File: config.mk
export PLATFORM = asap7
export DESIGN_NAME = adc_seq_ctrl_flat
export DESIGN_NICKNAME = d
export VERILOG_FILES = /design/src/rtl/adc_seq_ctrl_if.sv /design/src/rtl/adc_seq_ctrl.sv /design/src/flat_wrapper.sv
export SDC_FILE = /design/constraint.sdc
export NUM_CORES = 1
export LEC_CHECK = 0
export BUFFER_PORTS_ARGS = -buffer_cell BUFx4_ASAP7_75t_R
export CAP_MARGIN = 40
export CORE_ASPECT_RATIO = 0.9
export CORE_MARGIN = 1.2
export CORE_UTILIZATION = 54
export CORNER = BC
export CTS_CLUSTER_SIZE = 8
export DETAILED_ROUTE_END_ITERATION = 10
export PLACE_DENSITY = 0.8
export SKIP_LAST_GASP = 1
export SLEW_MARGIN = 20
export SYNTH_ARGS = -nofsm -noshare
export SYNTH_HDL_FRONTEND = slang
export SYNTH_SLANG_ARGS = --single-unit
File: constraint.sdc
# times in ps, capacitances in fF
create_clock -name clk_100M -period 240 [get_ports clk_100M]
set_input_delay 0 -clock clk_100M [delete_from_list [all_inputs] [get_ports clk_100M]]
set_output_delay 0 -clock clk_100M [all_outputs]
set_load 2 [all_outputs]
File: src/rtl/adc_seq_ctrl_if.sv
`default_nettype none
// +----------------------------------------------------------------------------+
// | Module   : adc_seq_ctrl_if                                                 |
// | Purpose  : Pin/consumer bundle of the multi-channel SAR ADC sequencer.     |
// |            slave  = sequencer side, master = ADC pins + sample consumer.   |
// | Revision : 1.0 - initial release                                           |
// +----------------------------------------------------------------------------+
interface adc_seq_ctrl_if #(
    parameter int DATA_W = 8,
    parameter int NUM_CH = 4
);
    localparam int CH_W = $clog2(NUM_CH);

    logic              start;
    logic              continuous;
    logic [NUM_CH-1:0] ch_mask;
    logic              EOC;
    logic [DATA_W-1:0] Data;
    logic [CH_W-1:0]   MUX_SEL;
    logic              CONVST;
    logic              CS;
    logic              RD;
    logic [DATA_W-1:0] Valid_Data;
    logic [CH_W-1:0]   Valid_Ch;
    logic              data_valid;
    logic              ADC_ready;
    logic              busy;
    logic              timeout_err;

    modport slave (
        input  start, continuous, ch_mask, EOC, Data,
        output MUX_SEL, CONVST, CS, RD, Valid_Data, Valid_Ch,
               data_valid, ADC_ready, busy, timeout_err
    );

    modport master (
        output start, continuous, ch_mask, EOC, Data,
        input  MUX_SEL, CONVST, CS, RD, Valid_Data, Valid_Ch,
               data_valid, ADC_ready, busy, timeout_err
    );
endinterface
`default_nettype wire

File: src/rtl/adc_seq_ctrl.sv
`default_nettype none
// +----------------------------------------------------------------------------+
// | Module   : adc_seq_ctrl                                                    |
// | Purpose  : Sweeps the enabled mux channels of a parallel SAR ADC: settle,  |
// |            CONVST pulse, wait for EOC, CS/RD read, tagged sample capture.  |
// | Options  : define ADC_EOC_TIMEOUT_EN to bound the EOC wait and flag a     |
// |            sticky timeout_err instead of waiting forever.                  |
// | Revision : 1.0 - initial release                                           |
// +----------------------------------------------------------------------------+
module adc_seq_ctrl #(
    parameter int DATA_W         = 8,
    parameter int NUM_CH         = 4,
    parameter int SETTLE_CYCLES  = 2,
    parameter int CONVST_CYCLES  = 4,
    parameter int RD_CYCLES      = 3,
    parameter int TIMEOUT_CYCLES = 1024
) (
    input  wire           clk_100M,
    input  wire           reset,
    adc_seq_ctrl_if.slave bus
);
    localparam int CH_W    = $clog2(NUM_CH);
    localparam int c_CHX_W = CH_W + 1;

`ifdef ADC_EOC_TIMEOUT_EN
    localparam int c_TO_TOP = TIMEOUT_CYCLES;
`else
    // The EOC wait has no limit here, so the timeout length does not size the counter.
    localparam int c_TO_TOP = 0 * TIMEOUT_CYCLES;
`endif
    localparam int c_M1      = (SETTLE_CYCLES > CONVST_CYCLES) ? SETTLE_CYCLES : CONVST_CYCLES;
    localparam int c_M2      = (c_M1 > RD_CYCLES) ? c_M1 : RD_CYCLES;
    localparam int c_CNT_TOP = (c_M2 > c_TO_TOP) ? c_M2 : c_TO_TOP;
    localparam int c_CNT_W   = $clog2(c_CNT_TOP + 1);

    localparam logic [2:0] c_ST_IDLE     = 3'd0;
    localparam logic [2:0] c_ST_SETTLE   = 3'd1;
    localparam logic [2:0] c_ST_CONV     = 3'd2;
    localparam logic [2:0] c_ST_WAIT_EOC = 3'd3;
    localparam logic [2:0] c_ST_READ     = 3'd4;
    localparam logic [2:0] c_ST_NEXT     = 3'd5;

    // Lowest set bit of mask at or above index from; MSB of result = found.
    function automatic logic [c_CHX_W-1:0] f_find_ch(input logic [NUM_CH-1:0]  mask,
                                                     input logic [c_CHX_W-1:0] from);
        logic [c_CHX_W-1:0] res;
        res = '0;
        for (int i = NUM_CH - 1; i >= 0; i--) begin
            if (mask[i] && (c_CHX_W'(i) >= from)) begin
                res = {1'b1, CH_W'(i)};
            end
        end
        return res;
    endfunction

    logic [2:0]         r_state;
    logic [2:0]         w_state_nxt;
    logic [c_CNT_W-1:0] r_cnt;
    logic               r_eoc_meta;
    logic               r_eoc_s;

    logic [NUM_CH-1:0]  r_mask,       w_mask_nxt;
    logic [CH_W-1:0]    r_mux_sel,    w_mux_sel_nxt;
    logic               r_convst,     w_convst_nxt;
    logic               r_cs,         w_cs_nxt;
    logic               r_rd,         w_rd_nxt;
    logic [DATA_W-1:0]  r_valid_data, w_valid_data_nxt;
    logic [CH_W-1:0]    r_valid_ch,   w_valid_ch_nxt;
    logic               r_data_valid, w_data_valid_nxt;
    logic               r_busy,       w_busy_nxt;
    logic               r_adc_ready,  w_adc_ready_nxt;
`ifdef ADC_EOC_TIMEOUT_EN
    logic               r_timeout_err, w_timeout_err_nxt;
    logic               w_timeout;
`endif

    logic [c_CHX_W-1:0] w_higher;
    logic [c_CHX_W-1:0] w_lowest;
    logic               w_settle_done;
    logic               w_conv_done;
    logic               w_read_done;

    assign w_higher      = f_find_ch(r_mask, c_CHX_W'({1'b0, r_mux_sel}) + c_CHX_W'(1));
    assign w_lowest      = f_find_ch(bus.ch_mask, '0);
    // r_cnt saturates, so a stretched SETTLE keeps satisfying this compare.
    assign w_settle_done = (r_cnt >= c_CNT_W'(SETTLE_CYCLES - 1));
    assign w_conv_done   = (r_cnt == c_CNT_W'(CONVST_CYCLES - 1));
    assign w_read_done   = (r_cnt == c_CNT_W'(RD_CYCLES - 1));
`ifdef ADC_EOC_TIMEOUT_EN
    assign w_timeout     = (r_cnt == c_CNT_W'(TIMEOUT_CYCLES - 1)) && r_eoc_s;
`endif

    // Two-flop synchroniser for the asynchronous active-low EOC.
    always_ff @(posedge clk_100M) begin
        if (reset) begin
            r_eoc_meta <= 1'b1;
            r_eoc_s    <= 1'b1;
        end else begin
            r_eoc_meta <= bus.EOC;
            r_eoc_s    <= r_eoc_meta;
        end
    end

    // State register, per-state cycle counter and registered outputs.
    always_ff @(posedge clk_100M) begin
        if (reset) begin
            r_state       <= c_ST_IDLE;
            r_cnt         <= '0;
            r_mask        <= '0;
            r_mux_sel     <= '0;
            r_convst      <= 1'b1;
            r_cs          <= 1'b1;
            r_rd          <= 1'b1;
            r_valid_data  <= '0;
            r_valid_ch    <= '0;
            r_data_valid  <= 1'b0;
            r_busy        <= 1'b0;
            r_adc_ready   <= 1'b1;
`ifdef ADC_EOC_TIMEOUT_EN
            r_timeout_err <= 1'b0;
`endif
        end else begin
            r_state       <= w_state_nxt;
            if (w_state_nxt != r_state) begin
                r_cnt <= '0;
            end else if (r_cnt != c_CNT_W'(c_CNT_TOP)) begin
                r_cnt <= r_cnt + c_CNT_W'(1);
            end
            r_mask        <= w_mask_nxt;
            r_mux_sel     <= w_mux_sel_nxt;
            r_convst      <= w_convst_nxt;
            r_cs          <= w_cs_nxt;
            r_rd          <= w_rd_nxt;
            r_valid_data  <= w_valid_data_nxt;
            r_valid_ch    <= w_valid_ch_nxt;
            r_data_valid  <= w_data_valid_nxt;
            r_busy        <= w_busy_nxt;
            r_adc_ready   <= w_adc_ready_nxt;
`ifdef ADC_EOC_TIMEOUT_EN
            r_timeout_err <= w_timeout_err_nxt;
`endif
        end
    end

    // Next-state decision.
    always_comb begin
        w_state_nxt = r_state;
        case (r_state)
            c_ST_IDLE: begin
                if (bus.start && (bus.ch_mask != '0)) begin
                    w_state_nxt = c_ST_SETTLE;
                end
            end
            c_ST_SETTLE: begin
                // EOC still asserted from the previous read holds off the next conversion.
                if (w_settle_done && r_eoc_s) begin
                    w_state_nxt = c_ST_CONV;
                end
            end
            c_ST_CONV: begin
                if (w_conv_done) begin
                    w_state_nxt = c_ST_WAIT_EOC;
                end
            end
            c_ST_WAIT_EOC: begin
                if (!r_eoc_s) begin
                    w_state_nxt = c_ST_READ;
                end
`ifdef ADC_EOC_TIMEOUT_EN
                else if (w_timeout) begin
                    w_state_nxt = c_ST_NEXT;
                end
`endif
            end
            c_ST_READ: begin
                if (w_read_done) begin
                    w_state_nxt = c_ST_NEXT;
                end
            end
            c_ST_NEXT: begin
                if (w_higher[CH_W]) begin
                    w_state_nxt = c_ST_SETTLE;
                end else if (bus.continuous && w_lowest[CH_W]) begin
                    w_state_nxt = c_ST_SETTLE;
                end else begin
                    w_state_nxt = c_ST_IDLE;
                end
            end
            default: w_state_nxt = c_ST_IDLE;
        endcase
    end

    // Next values of the registered outputs, derived from the transition taken.
    always_comb begin
        w_mask_nxt        = r_mask;
        w_mux_sel_nxt     = r_mux_sel;
        w_valid_data_nxt  = r_valid_data;
        w_valid_ch_nxt    = r_valid_ch;
        w_data_valid_nxt  = 1'b0;
        w_convst_nxt      = (w_state_nxt != c_ST_CONV);
        w_cs_nxt          = (w_state_nxt != c_ST_READ);
        w_rd_nxt          = (w_state_nxt != c_ST_READ);
        w_busy_nxt        = (w_state_nxt != c_ST_IDLE);
        w_adc_ready_nxt   = (w_state_nxt == c_ST_IDLE);
`ifdef ADC_EOC_TIMEOUT_EN
        w_timeout_err_nxt = r_timeout_err;
`endif
        case (r_state)
            c_ST_IDLE: begin
                if (w_state_nxt == c_ST_SETTLE) begin
                    w_mask_nxt        = bus.ch_mask;
                    w_mux_sel_nxt     = w_lowest[CH_W-1:0];
`ifdef ADC_EOC_TIMEOUT_EN
                    w_timeout_err_nxt = 1'b0;
`endif
                end
            end
`ifdef ADC_EOC_TIMEOUT_EN
            c_ST_WAIT_EOC: begin
                if (w_state_nxt == c_ST_NEXT) begin
                    w_timeout_err_nxt = 1'b1;
                end
            end
`endif
            c_ST_READ: begin
                if (w_state_nxt == c_ST_NEXT) begin
                    w_valid_data_nxt = bus.Data;
                    w_valid_ch_nxt   = r_mux_sel;
                    w_data_valid_nxt = 1'b1;
                end
            end
            c_ST_NEXT: begin
                if (w_higher[CH_W]) begin
                    w_mux_sel_nxt = w_higher[CH_W-1:0];
                end else if (bus.continuous) begin
                    w_mask_nxt = bus.ch_mask;
                    if (w_lowest[CH_W]) begin
                        w_mux_sel_nxt = w_lowest[CH_W-1:0];
                    end
                end
            end
            default: ;
        endcase
    end

    assign bus.MUX_SEL    = r_mux_sel;
    assign bus.CONVST     = r_convst;
    assign bus.CS         = r_cs;
    assign bus.RD         = r_rd;
    assign bus.Valid_Data = r_valid_data;
    assign bus.Valid_Ch   = r_valid_ch;
    assign bus.data_valid = r_data_valid;
    assign bus.busy       = r_busy;
    assign bus.ADC_ready  = r_adc_ready;
`ifdef ADC_EOC_TIMEOUT_EN
    assign bus.timeout_err = r_timeout_err;
`else
    assign bus.timeout_err = 1'b0;
`endif

endmodule
`default_nettype wire

File: src/flat_wrapper.sv
// flat-port wrapper written by rule: the top's interface ports become plain ports
module adc_seq_ctrl_flat 
#(
    parameter int DATA_W         = 8,
    parameter int NUM_CH         = 4,
    parameter int SETTLE_CYCLES  = 2,
    parameter int CONVST_CYCLES  = 4,
    parameter int RD_CYCLES      = 3,
    parameter int TIMEOUT_CYCLES = 1024
)
  (clk_100M, reset, bus_start, bus_continuous, bus_ch_mask, bus_EOC, bus_Data, bus_MUX_SEL, bus_CONVST, bus_CS, bus_RD, bus_Valid_Data, bus_Valid_Ch, bus_data_valid, bus_ADC_ready, bus_busy, bus_timeout_err);
  adc_seq_ctrl_if #(.DATA_W(DATA_W), .NUM_CH(NUM_CH)) bus_i ();
  input  wire clk_100M;
  input  wire reset;
  input wire logic [$bits(bus_i.start)-1:0] bus_start;
  input wire logic [$bits(bus_i.continuous)-1:0] bus_continuous;
  input wire logic [$bits(bus_i.ch_mask)-1:0] bus_ch_mask;
  input wire logic [$bits(bus_i.EOC)-1:0] bus_EOC;
  input wire logic [$bits(bus_i.Data)-1:0] bus_Data;
  output wire logic [$bits(bus_i.MUX_SEL)-1:0] bus_MUX_SEL;
  output wire logic [$bits(bus_i.CONVST)-1:0] bus_CONVST;
  output wire logic [$bits(bus_i.CS)-1:0] bus_CS;
  output wire logic [$bits(bus_i.RD)-1:0] bus_RD;
  output wire logic [$bits(bus_i.Valid_Data)-1:0] bus_Valid_Data;
  output wire logic [$bits(bus_i.Valid_Ch)-1:0] bus_Valid_Ch;
  output wire logic [$bits(bus_i.data_valid)-1:0] bus_data_valid;
  output wire logic [$bits(bus_i.ADC_ready)-1:0] bus_ADC_ready;
  output wire logic [$bits(bus_i.busy)-1:0] bus_busy;
  output wire logic [$bits(bus_i.timeout_err)-1:0] bus_timeout_err;
  assign bus_i.start = bus_start;
  assign bus_i.continuous = bus_continuous;
  assign bus_i.ch_mask = bus_ch_mask;
  assign bus_i.EOC = bus_EOC;
  assign bus_i.Data = bus_Data;
  assign bus_MUX_SEL = bus_i.MUX_SEL;
  assign bus_CONVST = bus_i.CONVST;
  assign bus_CS = bus_i.CS;
  assign bus_RD = bus_i.RD;
  assign bus_Valid_Data = bus_i.Valid_Data;
  assign bus_Valid_Ch = bus_i.Valid_Ch;
  assign bus_data_valid = bus_i.data_valid;
  assign bus_ADC_ready = bus_i.ADC_ready;
  assign bus_busy = bus_i.busy;
  assign bus_timeout_err = bus_i.timeout_err;
  adc_seq_ctrl #(.DATA_W(DATA_W), .NUM_CH(NUM_CH), .SETTLE_CYCLES(SETTLE_CYCLES), .CONVST_CYCLES(CONVST_CYCLES), .RD_CYCLES(RD_CYCLES), .TIMEOUT_CYCLES(TIMEOUT_CYCLES)) u_core (.clk_100M(clk_100M), .reset(reset), .bus(bus_i));
endmodule
Word-level counts from Yosys, hierarchy flattened
Index checks and enable logic that the tools add are counted.
{ "totals": {"register_bits": 29, "inputBits": 17, "out_inout_bits": 19, "elab_cells": 82} }
{ "classes": {"add_sub_neg": 2, "order_cmp": 5, "eq_ne": 18, "muxes": 26, "bitwise": 1, "reduce_logical": 17} }
{ "ops": {"columns": ["cell", "n"], "rows": [
  ["3-bit 2-to-1 mux", 14],
  ["3-bit one-hot mux with 6 select lines", 1],
  ["3-bit by 2-bit == test with 1-bit output, second input constant", 4],
  ["4-bit 2-to-1 mux", 3],
  ["3-bit == test, second input constant", 3],
  ["2-bit 2-to-1 mux", 4],
  ["4-bit one-hot mux with 2 select lines", 1],
  ["4-bit AND reduction", 2],
  ["1-bit logical AND", 7],
  ["3-bit by 1-bit == test with 1-bit output, second input constant", 2],
  ["1-bit by 3-bit greater-or-equal comparator with 1-bit output, first input constant", 2],
  ["2-bit by 3-bit greater-or-equal comparator with 1-bit output, first input constant", 2],
  ["3-bit zero test", 2],
  ["3-bit by 2-bit inequality test with 1-bit output, second input constant", 2],
  ["3-bit inequality test, second input constant", 2],
  ["2-bit inequality test, second input constant", 2],
  ["2-bit one-hot mux with 2 select lines", 1],
  ["4-bit nonzero test", 1],
  ["2-bit OR reduction", 2],
  ["2-bit by 1-bit adder with 3-bit output, second input constant", 1],
  ["3-bit by 1-bit adder with 3-bit output, second input constant", 1],
  ["3-bit by 1-bit greater-or-equal comparator with 1-bit output, second input constant", 1],
  ["3-bit by 1-bit inequality test with 1-bit output, second input constant", 1],
  ["3-bit inequality test", 1],
  ["6 further kinds", 7]
]} }

Logic depth before layout (Yosys ltp)
Gate-level depths: netlist of the first run.
{ "depth": {"word_depth": 12, "mapped_depth": 6} }

Worst setup path after synthesis of the first run
Ideal clock, no wire load.
{ "synth_path": {"path_type": "reg-to-reg", "from": "register u_core.r_state[0]", "to": "register u_core.r_adc_ready, in the netlist u_core.bus.ADC_ready", "arrival_ps": 161.2, "setup_slack_ps": 63.7, "path_stages_with_launch": 7, "path_buffers": 1, "cell_sequence": "DFFHQNx1 BUFx6f INVx1 OR5x1 AND3x1 AND4x2 AO21x2"} }
{ "synth_between": {"elab_chain_cells": 3, "word_cells_on_any_way": 13, "classes_between": "5 x eq/ne; 6 x mux; 2 x reduce/logical"} }
{ "synth_rtl": {"columns": ["item", "line", "text"], "rows": [
  ["start: declaration", "adc_seq_ctrl.sv:56", "logic [2:0] r_state;"],
  ["start signal: assignment", "adc_seq_ctrl.sv:107", "r_state <= c_ST_IDLE;"],
  ["start signal: assignment", "adc_seq_ctrl.sv:123", "r_state <= w_state_nxt;"],
  ["3-bit == test (tied with other cells)", "adc_seq_ctrl.sv:148", "case (r_state)"],
  ["3-bit one-hot mux with 6 select lines *", "adc_seq_ctrl.sv:148", null],
  ["3-bit zero test *", "adc_seq_ctrl.sv:204", "w_adc_ready_nxt = (w_state_nxt == c_ST_IDLE);"],
  ["end signal: assignment", "adc_seq_ctrl.sv:138", "r_adc_ready <= w_adc_ready_nxt;"],
  ["end: declaration", "adc_seq_ctrl.sv:71", "logic r_adc_ready, w_adc_ready_nxt;"]
]} }
Every way passes the cells marked *; elsewhere a longest branch is shown, timed or not.
A chain may end at the register's enable or synchronous reset.

Worst setup path in the final report of the first run
{ "layout_path": {"from": "register u_core.r_state[1]", "to": "register u_core.r_valid_data[5], in the netlist u_core.bus.Valid_Data[5]"} }
{ "layout_between": {"elab_chain_cells": 4, "word_cells_on_any_way": 14, "classes_between": "6 x eq/ne; 6 x mux; 2 x reduce/logical"} }
{ "layout_rtl": {"columns": ["item", "line", "text"], "rows": [
  ["3-bit == test (tied with other cells)", "adc_seq_ctrl.sv:148", null],
  ["3-bit one-hot mux with 6 select lines", "adc_seq_ctrl.sv:148", null],
  ["3-bit == test", "adc_seq_ctrl.sv:226", "if (w_state_nxt == c_ST_NEXT) begin"],
  ["2-bit AND reduction (no source line) *", null, null],
  ["end signal: assignment", "adc_seq_ctrl.sv:134", "r_valid_data <= w_valid_data_nxt;"],
  ["end: declaration", "adc_seq_ctrl.sv:67", "logic [DATA_W-1:0] r_valid_data, w_valid_data_nxt;"]
]} }
Marks and branches as above.

==> results of run 1 <==
Yosys cell counts, drive strengths merged (2+ instances only):
master | n | area share [%]
AND2 | 3 | 1.3
AO21 | 8 | 3.6
OR3 | 8 | 3.5
OA211 | 15 | 8.7
BUF | 9 | 4.2
AND5 | 2 | 1.2
AND4 | 6 | 3.2
NAND2 | 17 | 7.7
AOI21 | 4 | 2.3
AND3 | 4 | 1.7
OR5 | 2 | 1.2
OR2 | 4 | 1.7
INV | 29 | 6.6
OR4 | 2 | 1.0
DFFHQN | 28 | 41
OA21 | 4 | 2.0
NOR2 | 6 | 2.6
state kept, by name, summed over array words and instances (netlist names):
register	cells
u_core.r_cnt	3
u_core.r_state	3
u_core.bus.CONVST	1
u_core.bus.Valid_Ch	2
u_core.bus.ADC_ready	1
u_core.bus.MUX_SEL	2
u_core.r_eoc_meta	1
u_core.r_mask	3
u_core.bus.data_valid	1
u_core.bus.Valid_Data	8
u_core.bus.CS	1
u_core.r_eoc_s	1
u_core.bus.busy	1
power groups by stage:
stage / Clock, mW / Sequential, mW / Combinational (mW)
6_report: 0.0790 / 0.212 / 0.120
5_1_grt: 0.0830 / 0.213 / 0.125
4_1_cts: 0.0793 / 0.212 / 0.119
3_5_place_dp: 0 / 0.219 / 0.109
3_3_place_gp: 0 / 0.218 / 0.107
2_1_floorplan: 0 / 0.213 / 0.0931
path summary, 6_finish.rpt:
| check | startpoint | to | slack [ps] | cells past startpoint |
|---|---|---|---|---|
| setup / recovery | u_core.r_state[1] | u_core.bus.Valid_Data[5] | 41 | 5 |
| hold / removal | bus_EOC | u_core.r_eoc_meta | 4 | 4 |
| hold reg to reg | u_core.r_eoc_meta | u_core.r_eoc_s | 32 | 1 |
| setup reg to reg | u_core.r_state[1] | u_core.bus.Valid_Data[5] | 41 | 5 |
metrics by stage:
step / hold slack [ps] / setup slack [ps]
2_1_floorplan: 4.55 / 63.7
3_3_place_gp: 18.0 / 45.0
3_5_place_dp: 18.1 / 42.1
4_1_cts: 3.27 / 43.4
5_1_grt: 3.87 / 35.9
6_report: 3.94 / 41.3
layout make-up:
class | count | area (sq um) | share of cell area (%)
multi-input combinational | 93 | 9.67 | 36.7
tap | 40 | 1.17 | 4.42
inverter | 29 | 1.31 | 4.98
tie | 1 | 0.0437 | 0.166
sequential | 28 | 8.16 | 31.0
timing repair buffer | 64 | 5.67 | 21.5
clock buffer | 4 | 0.335 | 1.27
per-layer routing:
layer  vias up  wire length (um)  share of wire, %
M1         657                 -                 -
M2         821               156                40
M3          99               186                47
M4          18                35               8.9
M5           0                14               3.6
M6           0                 0                 0
M7           -                 0                 0
cells by family (layout without fill, tap and decap cells):
group / after synthesis / count (layout) / synth area share (%)
AO/OA/AOI/OAI: 36 / 36 / 20.6
AND/OR/NAND/NOR: 56 / 56 / 26.9
other: 1 / 1 / 0.218
buffers and inverters: 38 / 97 / 10.7
XOR/XNOR: 1 / 1 / 0.801
flip-flops: 28 / 28 / 40.8
worst max-delay path: stages (launching register included):
cell and delay, ps:
DFFHQNx1 67, NAND2x2 14, OR5x2 41, BUFx3 28, NAND2x1 13, OA211x2 20
placed cells by master (no fill, tap or decap), drive strengths merged:
cell type  synthesis  routed
NOR3               1       1
XOR2               1       1
NAND3              1       1
OR2                4       4
OR5                2       2
INV               29      29
OA211             15      15
OAI21              1       1
NAND2             17      17
AOI211             1       1
AOI21              4       4
OA33               1       1
DFFHQN            28      28
AND3               4       4
OR3                8       8
BUF                9      68
NOR2               6       6
AO31               1       1
OA21               4       4
AND2               3       3
OR4                2       2
AND4               6       6
AND5               2       2
AO21               8       8
AO32               1       1
TIELO              1       1
==> reports/results.ini, run 1 <==
[outcome]
outcome = finished, final reports clean

[sta]
worstMarginPinSlew_ps = 76.1
drv_slew = 0
final-setup-viol-count = 0
finalCritPeriodShare_pct = 82.8
max_freq_mhz = 5030
grt_setup_unrepaired = no
finalSetupTns_ps = 0
relSlewSlack_pct = 76.2
fin_skew_ps = 3.66
min_period_ps = 199
hold_violations = 0

[clock_network]
cts_tree = done
postCtsSetupBuffers = 0
htree_levels = 1
cts.sinks = 28
clockRootBuffer = BUFx2
cts_hold_buf = 29
worstSkewPairLatency_ps = 38
cts_max_path_buffers = 2
ctsResizeCount = 0
clkTransAtPathRegs_ps = 33
numCtsBuffers = 3

[synth]
synthCells = 160
synthesis.nets = 177
synth-async-reset-ratio_pct = 0
synth_ff_type = DFFHQNx1
synth.avg_cell_area_sq_um = 0.125
synth_area_sq_um = 20.0
yosys_warnings = 1
ys_seq_elements = 28
ys_seq_area_share_pct = 40.8
yosysUniqueCellTypes = 33

[route]
postRouteAntennaNets = 0
wirelength_um = 393
viasPerCell = 6.16
dr.pass1.iters = 2
drt_iter0_drc = 35
num_vias = 1595
wl_per_cell_um = 1.52
drcViolationCount = 0

[floorplanning]
num_rows = 20
dieArea_sq_um = 72.1
fp.coreArea_sq_um = 34.4
die_w_um = 8.82
boundaryPins = 36
start_util_pct = 58.2
dieHeight_um = 8.18

[setup_path]
critical_path_class = flop to flop
cp_max_fo = 21
cp-end-kind = flop
arrival_ps = 228
cp-start-kind = flop
cp.required_ps = 270

[placement]
dpl.hpwl_um = 287
gp_congestion = 0.520
io_buffer_count = 34
place_area_sq_um = 23.9
dpl.cell_count = 226

[power_and_ir_drop]
pwr-share-comb_pct = 29.1
clock_power_share_pct = 19.2
seqPwrFrac_pct = 51.7
switching_power_mw = 0.121
power_mw = 0.411
leakagePower_nw = 17.0
sw_frac_of_total_pct = 29.4
power_density_nw_per_um2 = 15600
ir_worst_vdd_mv = 4.80
p_int_mw = 0.290

[global_routing]
grt_pass1_wl_um = 655
gr-usage-m3_pct = 13.9
busiest_layer = M2
grt-ovfl-total = 0
m2_usage_pct = 15.4
grt_pass1_vias = 1571
grt_max_degree = 22
grt_usage_pct = 6.81
m4_usage_pct = 1.71

[cells_and_area]
drive_above_1_share_pct = 47.9
final_cells = 259
fill_cells = 169
antennaDiodeCount = 0
area_delta_synth_final_pct = 31.7
final_net_count = 237
post-route-util_pct = 76.6
design_area_sq_um = 26.4

[worst_hold_path]
worstHoldPathType = input pin to flop

[job]
maxCapViolCount = 0

(Power assumes the default switching activity.)
==> run 2, diff against run 1 <==
- CORE_UTILIZATION: 54 -> 48
- PLACE_DENSITY: 0.8 -> 0.75
- clock period: 240 -> 160 ps (I/O delays scaled with it)
==> run 2 against run 1 <==
The flow now finishes with violations (negative setup slack). Critical endpoint is now u_core.bus.busy. Critical path depth grew 2. Largest cell class unchanged. Highest routed layer unchanged. Maximum frequency grew 15%. Global-route usage grew 0.27 points. Core utilization shrank 2.6 points. Worst hold slack gained 2.9 ps.
==> reports/results.ini, run 2 (synthesis gave the netlist of run 1 again) <==
[floorplanning]
dieHeight_um = 8.53  ; +4.3%
die_w_um = 9.21  ; +4.4%
dieArea_sq_um = 78.5  ; +8.9%
start_util_pct = 49.9  ; -8.3 points
fp.coreArea_sq_um = 40.1  ; +17%
boundaryPins = 36  ; unchanged
num_rows = 22  ; +10%

[job]
maxCapViolCount = 0  ; unchanged

[sta]
relSlewSlack_pct = 76.4  ; +0.21 points
max_freq_mhz = 5810  ; +15%
fin_ws_ps = -12.2  ; -53.6 ps
finalSetupTns_ps = -193  ; -193 ps
finalCritPeriodShare_pct = 108  ; +25 points
final-setup-viol-count = 24  ; +24
fin_skew_ps = 3.93  ; +0.277 ps
drv_slew = 0  ; unchanged
worstMarginPinSlew_ps = 75.5  ; -0.668 ps
hold_violations = 0  ; unchanged
min_period_ps = 172  ; -26.4 ps
grt_setup_unrepaired = yes

[power_and_ir_drop]
ir_worst_vdd_mv = 8.64  ; +80%
sw_frac_of_total_pct = 30.0  ; +0.63 points
power_density_nw_per_um2 = 22500  ; +45%
leakagePower_nw = 21.8  ; +28%
pwr-share-comb_pct = 37.2  ; +8.1 points
p_int_mw = 0.468  ; +61%
seqPwrFrac_pct = 46.0  ; -5.7 points
switching_power_mw = 0.201  ; +66%
clock_power_share_pct = 16.8  ; -2.4 points

[clock_network]
worstSkewPairLatency_ps = 39  ; +2 ps
numCtsBuffers = 3  ; unchanged
clkTransAtPathRegs_ps = 36  ; +3 ps
cts_tree = done
cts_max_path_buffers = 2  ; unchanged
htree_levels = 1  ; unchanged
clockRootBuffer = BUFx2
cts.sinks = 28  ; unchanged

[placement]
gp_congestion = 0.575  ; +11%
io_buffer_count = 34  ; unchanged
dpl.hpwl_um = 335  ; +17%

[route]
drt_iter0_drc = 26  ; -26%
postRouteAntennaNets = 0  ; unchanged
dr_wl_m3_um = 243  ; +31%
drcViolationCount = 0  ; unchanged
wl_m2_um = 167  ; +7.1%
viasPerCell = 6.09  ; -1.1%
wl_m4_um = 33  ; -5.7%
wirelength_um = 469  ; +19%
dr.pass1.iters = 3  ; +1
wl_per_cell_um = 1.61  ; +5.9%
num_vias = 1778  ; +11%

[setup_path]
arrival_ps = 204  ; -24 ps
cp-start-kind = flop
cp_max_fo = 6  ; -71%
critical_path_class = flop to flop
cp.required_ps = 192  ; -78 ps
r2r_slack_ps = -12  ; -54 ps
cp-end-kind = flop

[cells_and_area]
largest_reg_flops = 8  ; unchanged
fill_cells = 216  ; +28%
regArea_sq_um = 8.18  ; +0.18%
final_net_count = 266  ; +12%
final_common_cell = BUFx4
antennaDiodeCount = 0  ; unchanged
mostFrequentLayoutCells = BUFx4 (35), BUFx2 (32), DFFHQNx1 (27)
multi_input_area_sq_um = 9.74  ; +0.75%
post-route-util_pct = 74.0  ; -2.6 points
drive_above_1_share_pct = 55.6  ; +7.7 points
area_delta_synth_final_pct = 48.1

[outcome]
outcome = complete, but fails checks
violations = negative setup slack

[global_routing]
grt-ovfl-total = 0  ; unchanged
grt_max_degree = 22  ; unchanged
grt_pass1_wl_um = 717  ; +9.5%
grt_pass1_vias = 1691  ; +7.6%
grt_usage_pct = 7.09  ; +0.27 points

[worst_hold_path]
worstHoldPathType = input pin to flop

[run 2: cell count changes in the layout (fill, tap and decap cells not counted), moves of 2 or more]
cell    delta
BUFx3     +21
BUFx6f     +6
INVx3      +3
INVx1      -2
[run 2: worst paths after layout]
path / start / endpoint / cells after the start
worst max-delay path: u_core.r_state[1] / u_core.bus.busy / 7
worst max register to register: u_core.r_state[1] / u_core.bus.busy / 7
worst min register to register: u_core.r_eoc_meta / u_core.r_eoc_s / 1
worst min-delay path: bus_Data[5] / u_core.bus.Valid_Data[5] / 4
[run 2: area by class of cell]
| type | instances | share of cell area [%] |
|---|---|---|
| Clock buffer | 3 | 0.737 |
| Inverter | 29 | 4.62 |
| Timing Repair Buffer | 93 | 29.5 |
| Multi-Input combinational cell | 93 | 32.8 |
| Sequential cell | 28 | 27.6 |
| Clock inverter | 1 | 0.246 |
| Tap cell | 44 | 4.33 |
| Tie cell | 1 | 0.147 |
[run 2: repair_timing]
| action | in CTS | in global routing |
|---|---|---|
| setup endpoints to repair | 23 | 23 |
| setup buffers | 1 | 4 |
| pin swaps | 7 | 12 |
| cloned | 0 | 2 |
| hold endpoints to repair | 20 | 1 |
| gates resized for setup | 2 | 3 |
| hold buffers | 28 | 1 |
[run 2: metal layers]
| layer | share of wire [%] | global-route usage, % | vias up |
|---|---|---|---|
| M1 | - | - | 715 |
| M2 | 36 | 13.2 | 924 |
| M3 | 52 | 16.2 | 110 |
| M4 | 7.0 | 1.93 | 29 |
| M5 | 5.1 | 2.95 | 0 |
| M6 | 0 | 0 | 0 |
| M7 | 0 | 0 | - |
[run 2: power groups by stage]
stage	sequential, mW	clock [mW]	combinational, mW
finish	0.308	0.113	0.248
detailed placement	0.319	0	0.218
CTS	0.308	0.113	0.241
global route	0.309	0.120	0.258
global placement	0.318	0	0.214
floorplan	0.319	0	0.142
[run 2: stage by stage]
step,instances,setup slack [ps],hold slack (ps),area [sq um],total power [mW]
detailed placement,252,-14.1,19.1,26.3,0.537
CTS,285,-9.15,0.799,28.8,0.663
finish,292,-12.2,6.82,29.7,0.669
floorplan,160,-10.9,4.55,20.1,0.461
global placement,252,-11.6,19.1,26.3,0.533
global route,292,-16.0,4.91,29.7,0.688
[run 2: worst max-delay path, stage by stage (launching register included)]
cell and delay [ps]:
DFFHQNx1 43, BUFx6f 19, BUFx6f 14, OR5x1 32, AND3x1 16, AND4x2 17, BUFx6f 14, AOI21x1 8
==> run 3, diff against run 2 <==
- PLACE_DENSITY: 0.75 -> 0.76
- SETUP_SLACK_MARGIN: not set -> 50.0
==> run 3 against run 2 <==
The flow still finishes with violations (negative setup slack). Clock-buffer cell count is the same. Combinational power about the same. Sequential share of layout area is 0.29 points lower. Critical path type unchanged. Largest cell class unchanged. Largest power group unchanged.
==> reports/results.ini, run 3 (synthesis gave the netlist of run 1 again) <==
[outcome]
outcome = complete, but fails checks
violations = negative setup slack

[sta]
min_period_ps = 171  ; -0.878 ps
relSlewSlack_pct = 76.5  ; +0.096 points
final-setup-viol-count = 23  ; -4.2%
drv_slew = 0  ; unchanged
grt_setup_unrepaired = yes
fin_ws_ps = -11.4  ; +0.878 ps
max_freq_mhz = 5840  ; +0.51%
fin_skew_ps = 3.08  ; -0.850 ps
hold_violations = 0  ; unchanged
worstMarginPinSlew_ps = 75.2  ; -0.309 ps
timing.hold.ws_ps = 3.35  ; -3.48 ps
finalCritPeriodShare_pct = 107  ; -0.55 points

[global_routing]
grt_pass1_vias = 1676  ; -0.89%
grt_usage_pct = 7.21  ; +0.12 points
busiest_layer = M3
gr-usage-m3_pct = 15.4  ; -0.80 points
m4_usage_pct = 1.93  ; unchanged
grt_pass1_wl_um = 727  ; +1.4%
grt-ovfl-total = 0  ; unchanged
grt_max_degree = 22  ; unchanged
m2_usage_pct = 15.0  ; +1.8 points

[route]
drcViolationCount = 0  ; unchanged
dr.pass1.iters = 3  ; unchanged
wl_m4_um = 38  ; +15%
viasPerCell = 5.82  ; -4.5%
wl_m2_um = 175  ; +4.8%
postRouteAntennaNets = 0  ; unchanged
wirelength_um = 448  ; -4.5%
drt_iter0_drc = 40  ; +54%
dr_wl_m3_um = 222  ; -8.6%
num_vias = 1722  ; -3.1%
wl_per_cell_um = 1.51  ; -5.8%

[job]
maxCapViolCount = 0  ; unchanged

[floorplanning]
start_util_pct = 49.9  ; unchanged
fp.coreArea_sq_um = 40.1  ; unchanged
boundaryPins = 36  ; unchanged
die_w_um = 9.21  ; unchanged
dieArea_sq_um = 78.5  ; unchanged
num_rows = 22  ; unchanged
dieHeight_um = 8.53  ; unchanged

[setup_path]
slowest_delay_ps = 50  ; +7 ps
crit_family = simple AND/OR/NAND/NOR gates
critPathSlowestCell = DFFHQNx1
worstReg2RegStart = u_core.r_state[0]
r2r_end = u_core.bus.ADC_ready
critical_path_class = flop to flop
cp-end-kind = flop
arrival_ps = 204  ; about the same
crit_chain = BUFx6f, INVx4, OR5x1, AND3x1, AND4x2, AO21x2
path_buf_inv = 2  ; -1
cp-start-kind = flop
cp_max_fo = 5  ; -1
r2r_slack_ps = -11  ; about the same
reg2reg_depth = 6  ; -1
cp.required_ps = 192  ; about the same
cp-startpoint = u_core.r_state[0]

[cells_and_area]
mostFrequentLayoutCells = BUFx2 (31), BUFx3 (31), DFFHQNx1 (26)
drive_above_1_share_pct = 57.1  ; +1.5 points
final_net_count = 271  ; +1.9%
antennaDiodeCount = 0  ; unchanged
design_area_sq_um = 30.0  ; +1.2%
area_delta_synth_final_pct = 50.0
fill_cells = 181  ; -16%
largest_reg_flops = 8  ; unchanged

[power_and_ir_drop]
seqPwrFrac_pct = 47.2  ; +1.2 points
p_int_mw = 0.466  ; -0.37%
power_mw = 0.657  ; -1.8%
power_density_nw_per_um2 = 21900  ; -3.0%
switching_power_mw = 0.190  ; -5.1%
pwr-share-comb_pct = 37.8  ; +0.6 points
ir_worst_vdd_mv = 7.71  ; -11%
sw_frac_of_total_pct = 29.0  ; -1.0 points
leakagePower_nw = 22.3  ; +2.3%
clock_power_share_pct = 15.0  ; -1.8 points

[placement]
place_ws_ps = -15.3  ; -1.17 ps
io_buffer_count = 34  ; unchanged
place_area_sq_um = 26.4  ; +0.44%
gp_congestion = 0.510  ; -11%
dpl.hpwl_um = 329  ; -1.9%

[clock_network]
clkTransAtPathRegs_ps = 30  ; -6 ps
cts.sinks = 28  ; unchanged
cts_tree = done
numCtsBuffers = 3  ; unchanged
htree_levels = 1  ; unchanged
clockRootBuffer = BUFx2
cts_max_path_buffers = 2  ; unchanged
worstSkewPairLatency_ps = 37  ; -2 ps

[worst_hold_path]
hp-start = bus_EOC
worstHoldPathType = input pin to flop
min_path_cells = 4  ; unchanged
min_to = u_core.r_eoc_meta

[run 3: how the worst max path moves through the flow]
| stage | endpoint | slack (ps) | depth (start not counted) |
|---|---|---|---|
| after floorplan | u_core.bus.ADC_ready | -11 | 6 |
| after global placement | u_core.bus.ADC_ready | -12 | 6 |
| after detailed placement | u_core.bus.ADC_ready | -15 | 6 |
| after CTS | u_core.bus.ADC_ready | -10 | 6 |
| after global routing | u_core.bus.ADC_ready | -15 | 6 |
| final | u_core.bus.ADC_ready | -11 | 6 |
[run 3: power by group through the flow]
stage / sequential [mW] / clock [mW] / combinational (mW)
global route: 0.311 / 0.107 / 0.258
detailed placement: 0.320 / 0 / 0.220
floorplan: 0.319 / 0 / 0.143
CTS: 0.309 / 0.101 / 0.242
global placement: 0.319 / 0 / 0.217
finish: 0.310 / 0.0985 / 0.248
[run 3: metal layers]
layer,vias to the layer above,part of all wire [%]
M7,-,0
M6,0,0
M5,0,2.5
M4,17,8.5
M3,100,50
M2,881,39
M1,724,-
[run 3: worst reg2reg max path: cells and delay by family (launching register included)]
family | cells | stage delay, ps
buffers and inverters | 2 | 27
and+or+nand+nor | 3 | 72
DFF | 1 | 50
AOI/OAI and AO/OA | 1 | 18
[run 3: what timing repair did]
item                                    CTS  global route
setup buffers                             5             6
hold buffers                             27             1
pin swaps                                 5             2
hold endpoints to repair                 20             1
endpoints found under the setup margin   31            40
gates cloned                              0             0
gates resized for setup                   4            17
[run 3: final cells by class]
cell class / instances / area, sq um / area share, %
sequential: 28 / 8.19 / 27.3
inverter: 29 / 1.39 / 4.61
timing repair buffer: 98 / 9.14 / 30.5
tap: 44 / 1.28 / 4.27
clock buffer: 3 / 0.219 / 0.729
tie: 1 / 0.0437 / 0.146
multi-input combinational: 93 / 9.75 / 32.5
[run 3: metrics by stage]
step | instances | util [%] | TNS [ps]
final | 296 | 74.9 | -134
after global routing | 296 | 74.9 | -241
after CTS | 289 | 72.7 | -130
after detailed placement | 254 | 65.9 | -149
after global placement | 254 | 65.9 | -104
after floorplan | 160 | - | -96.7
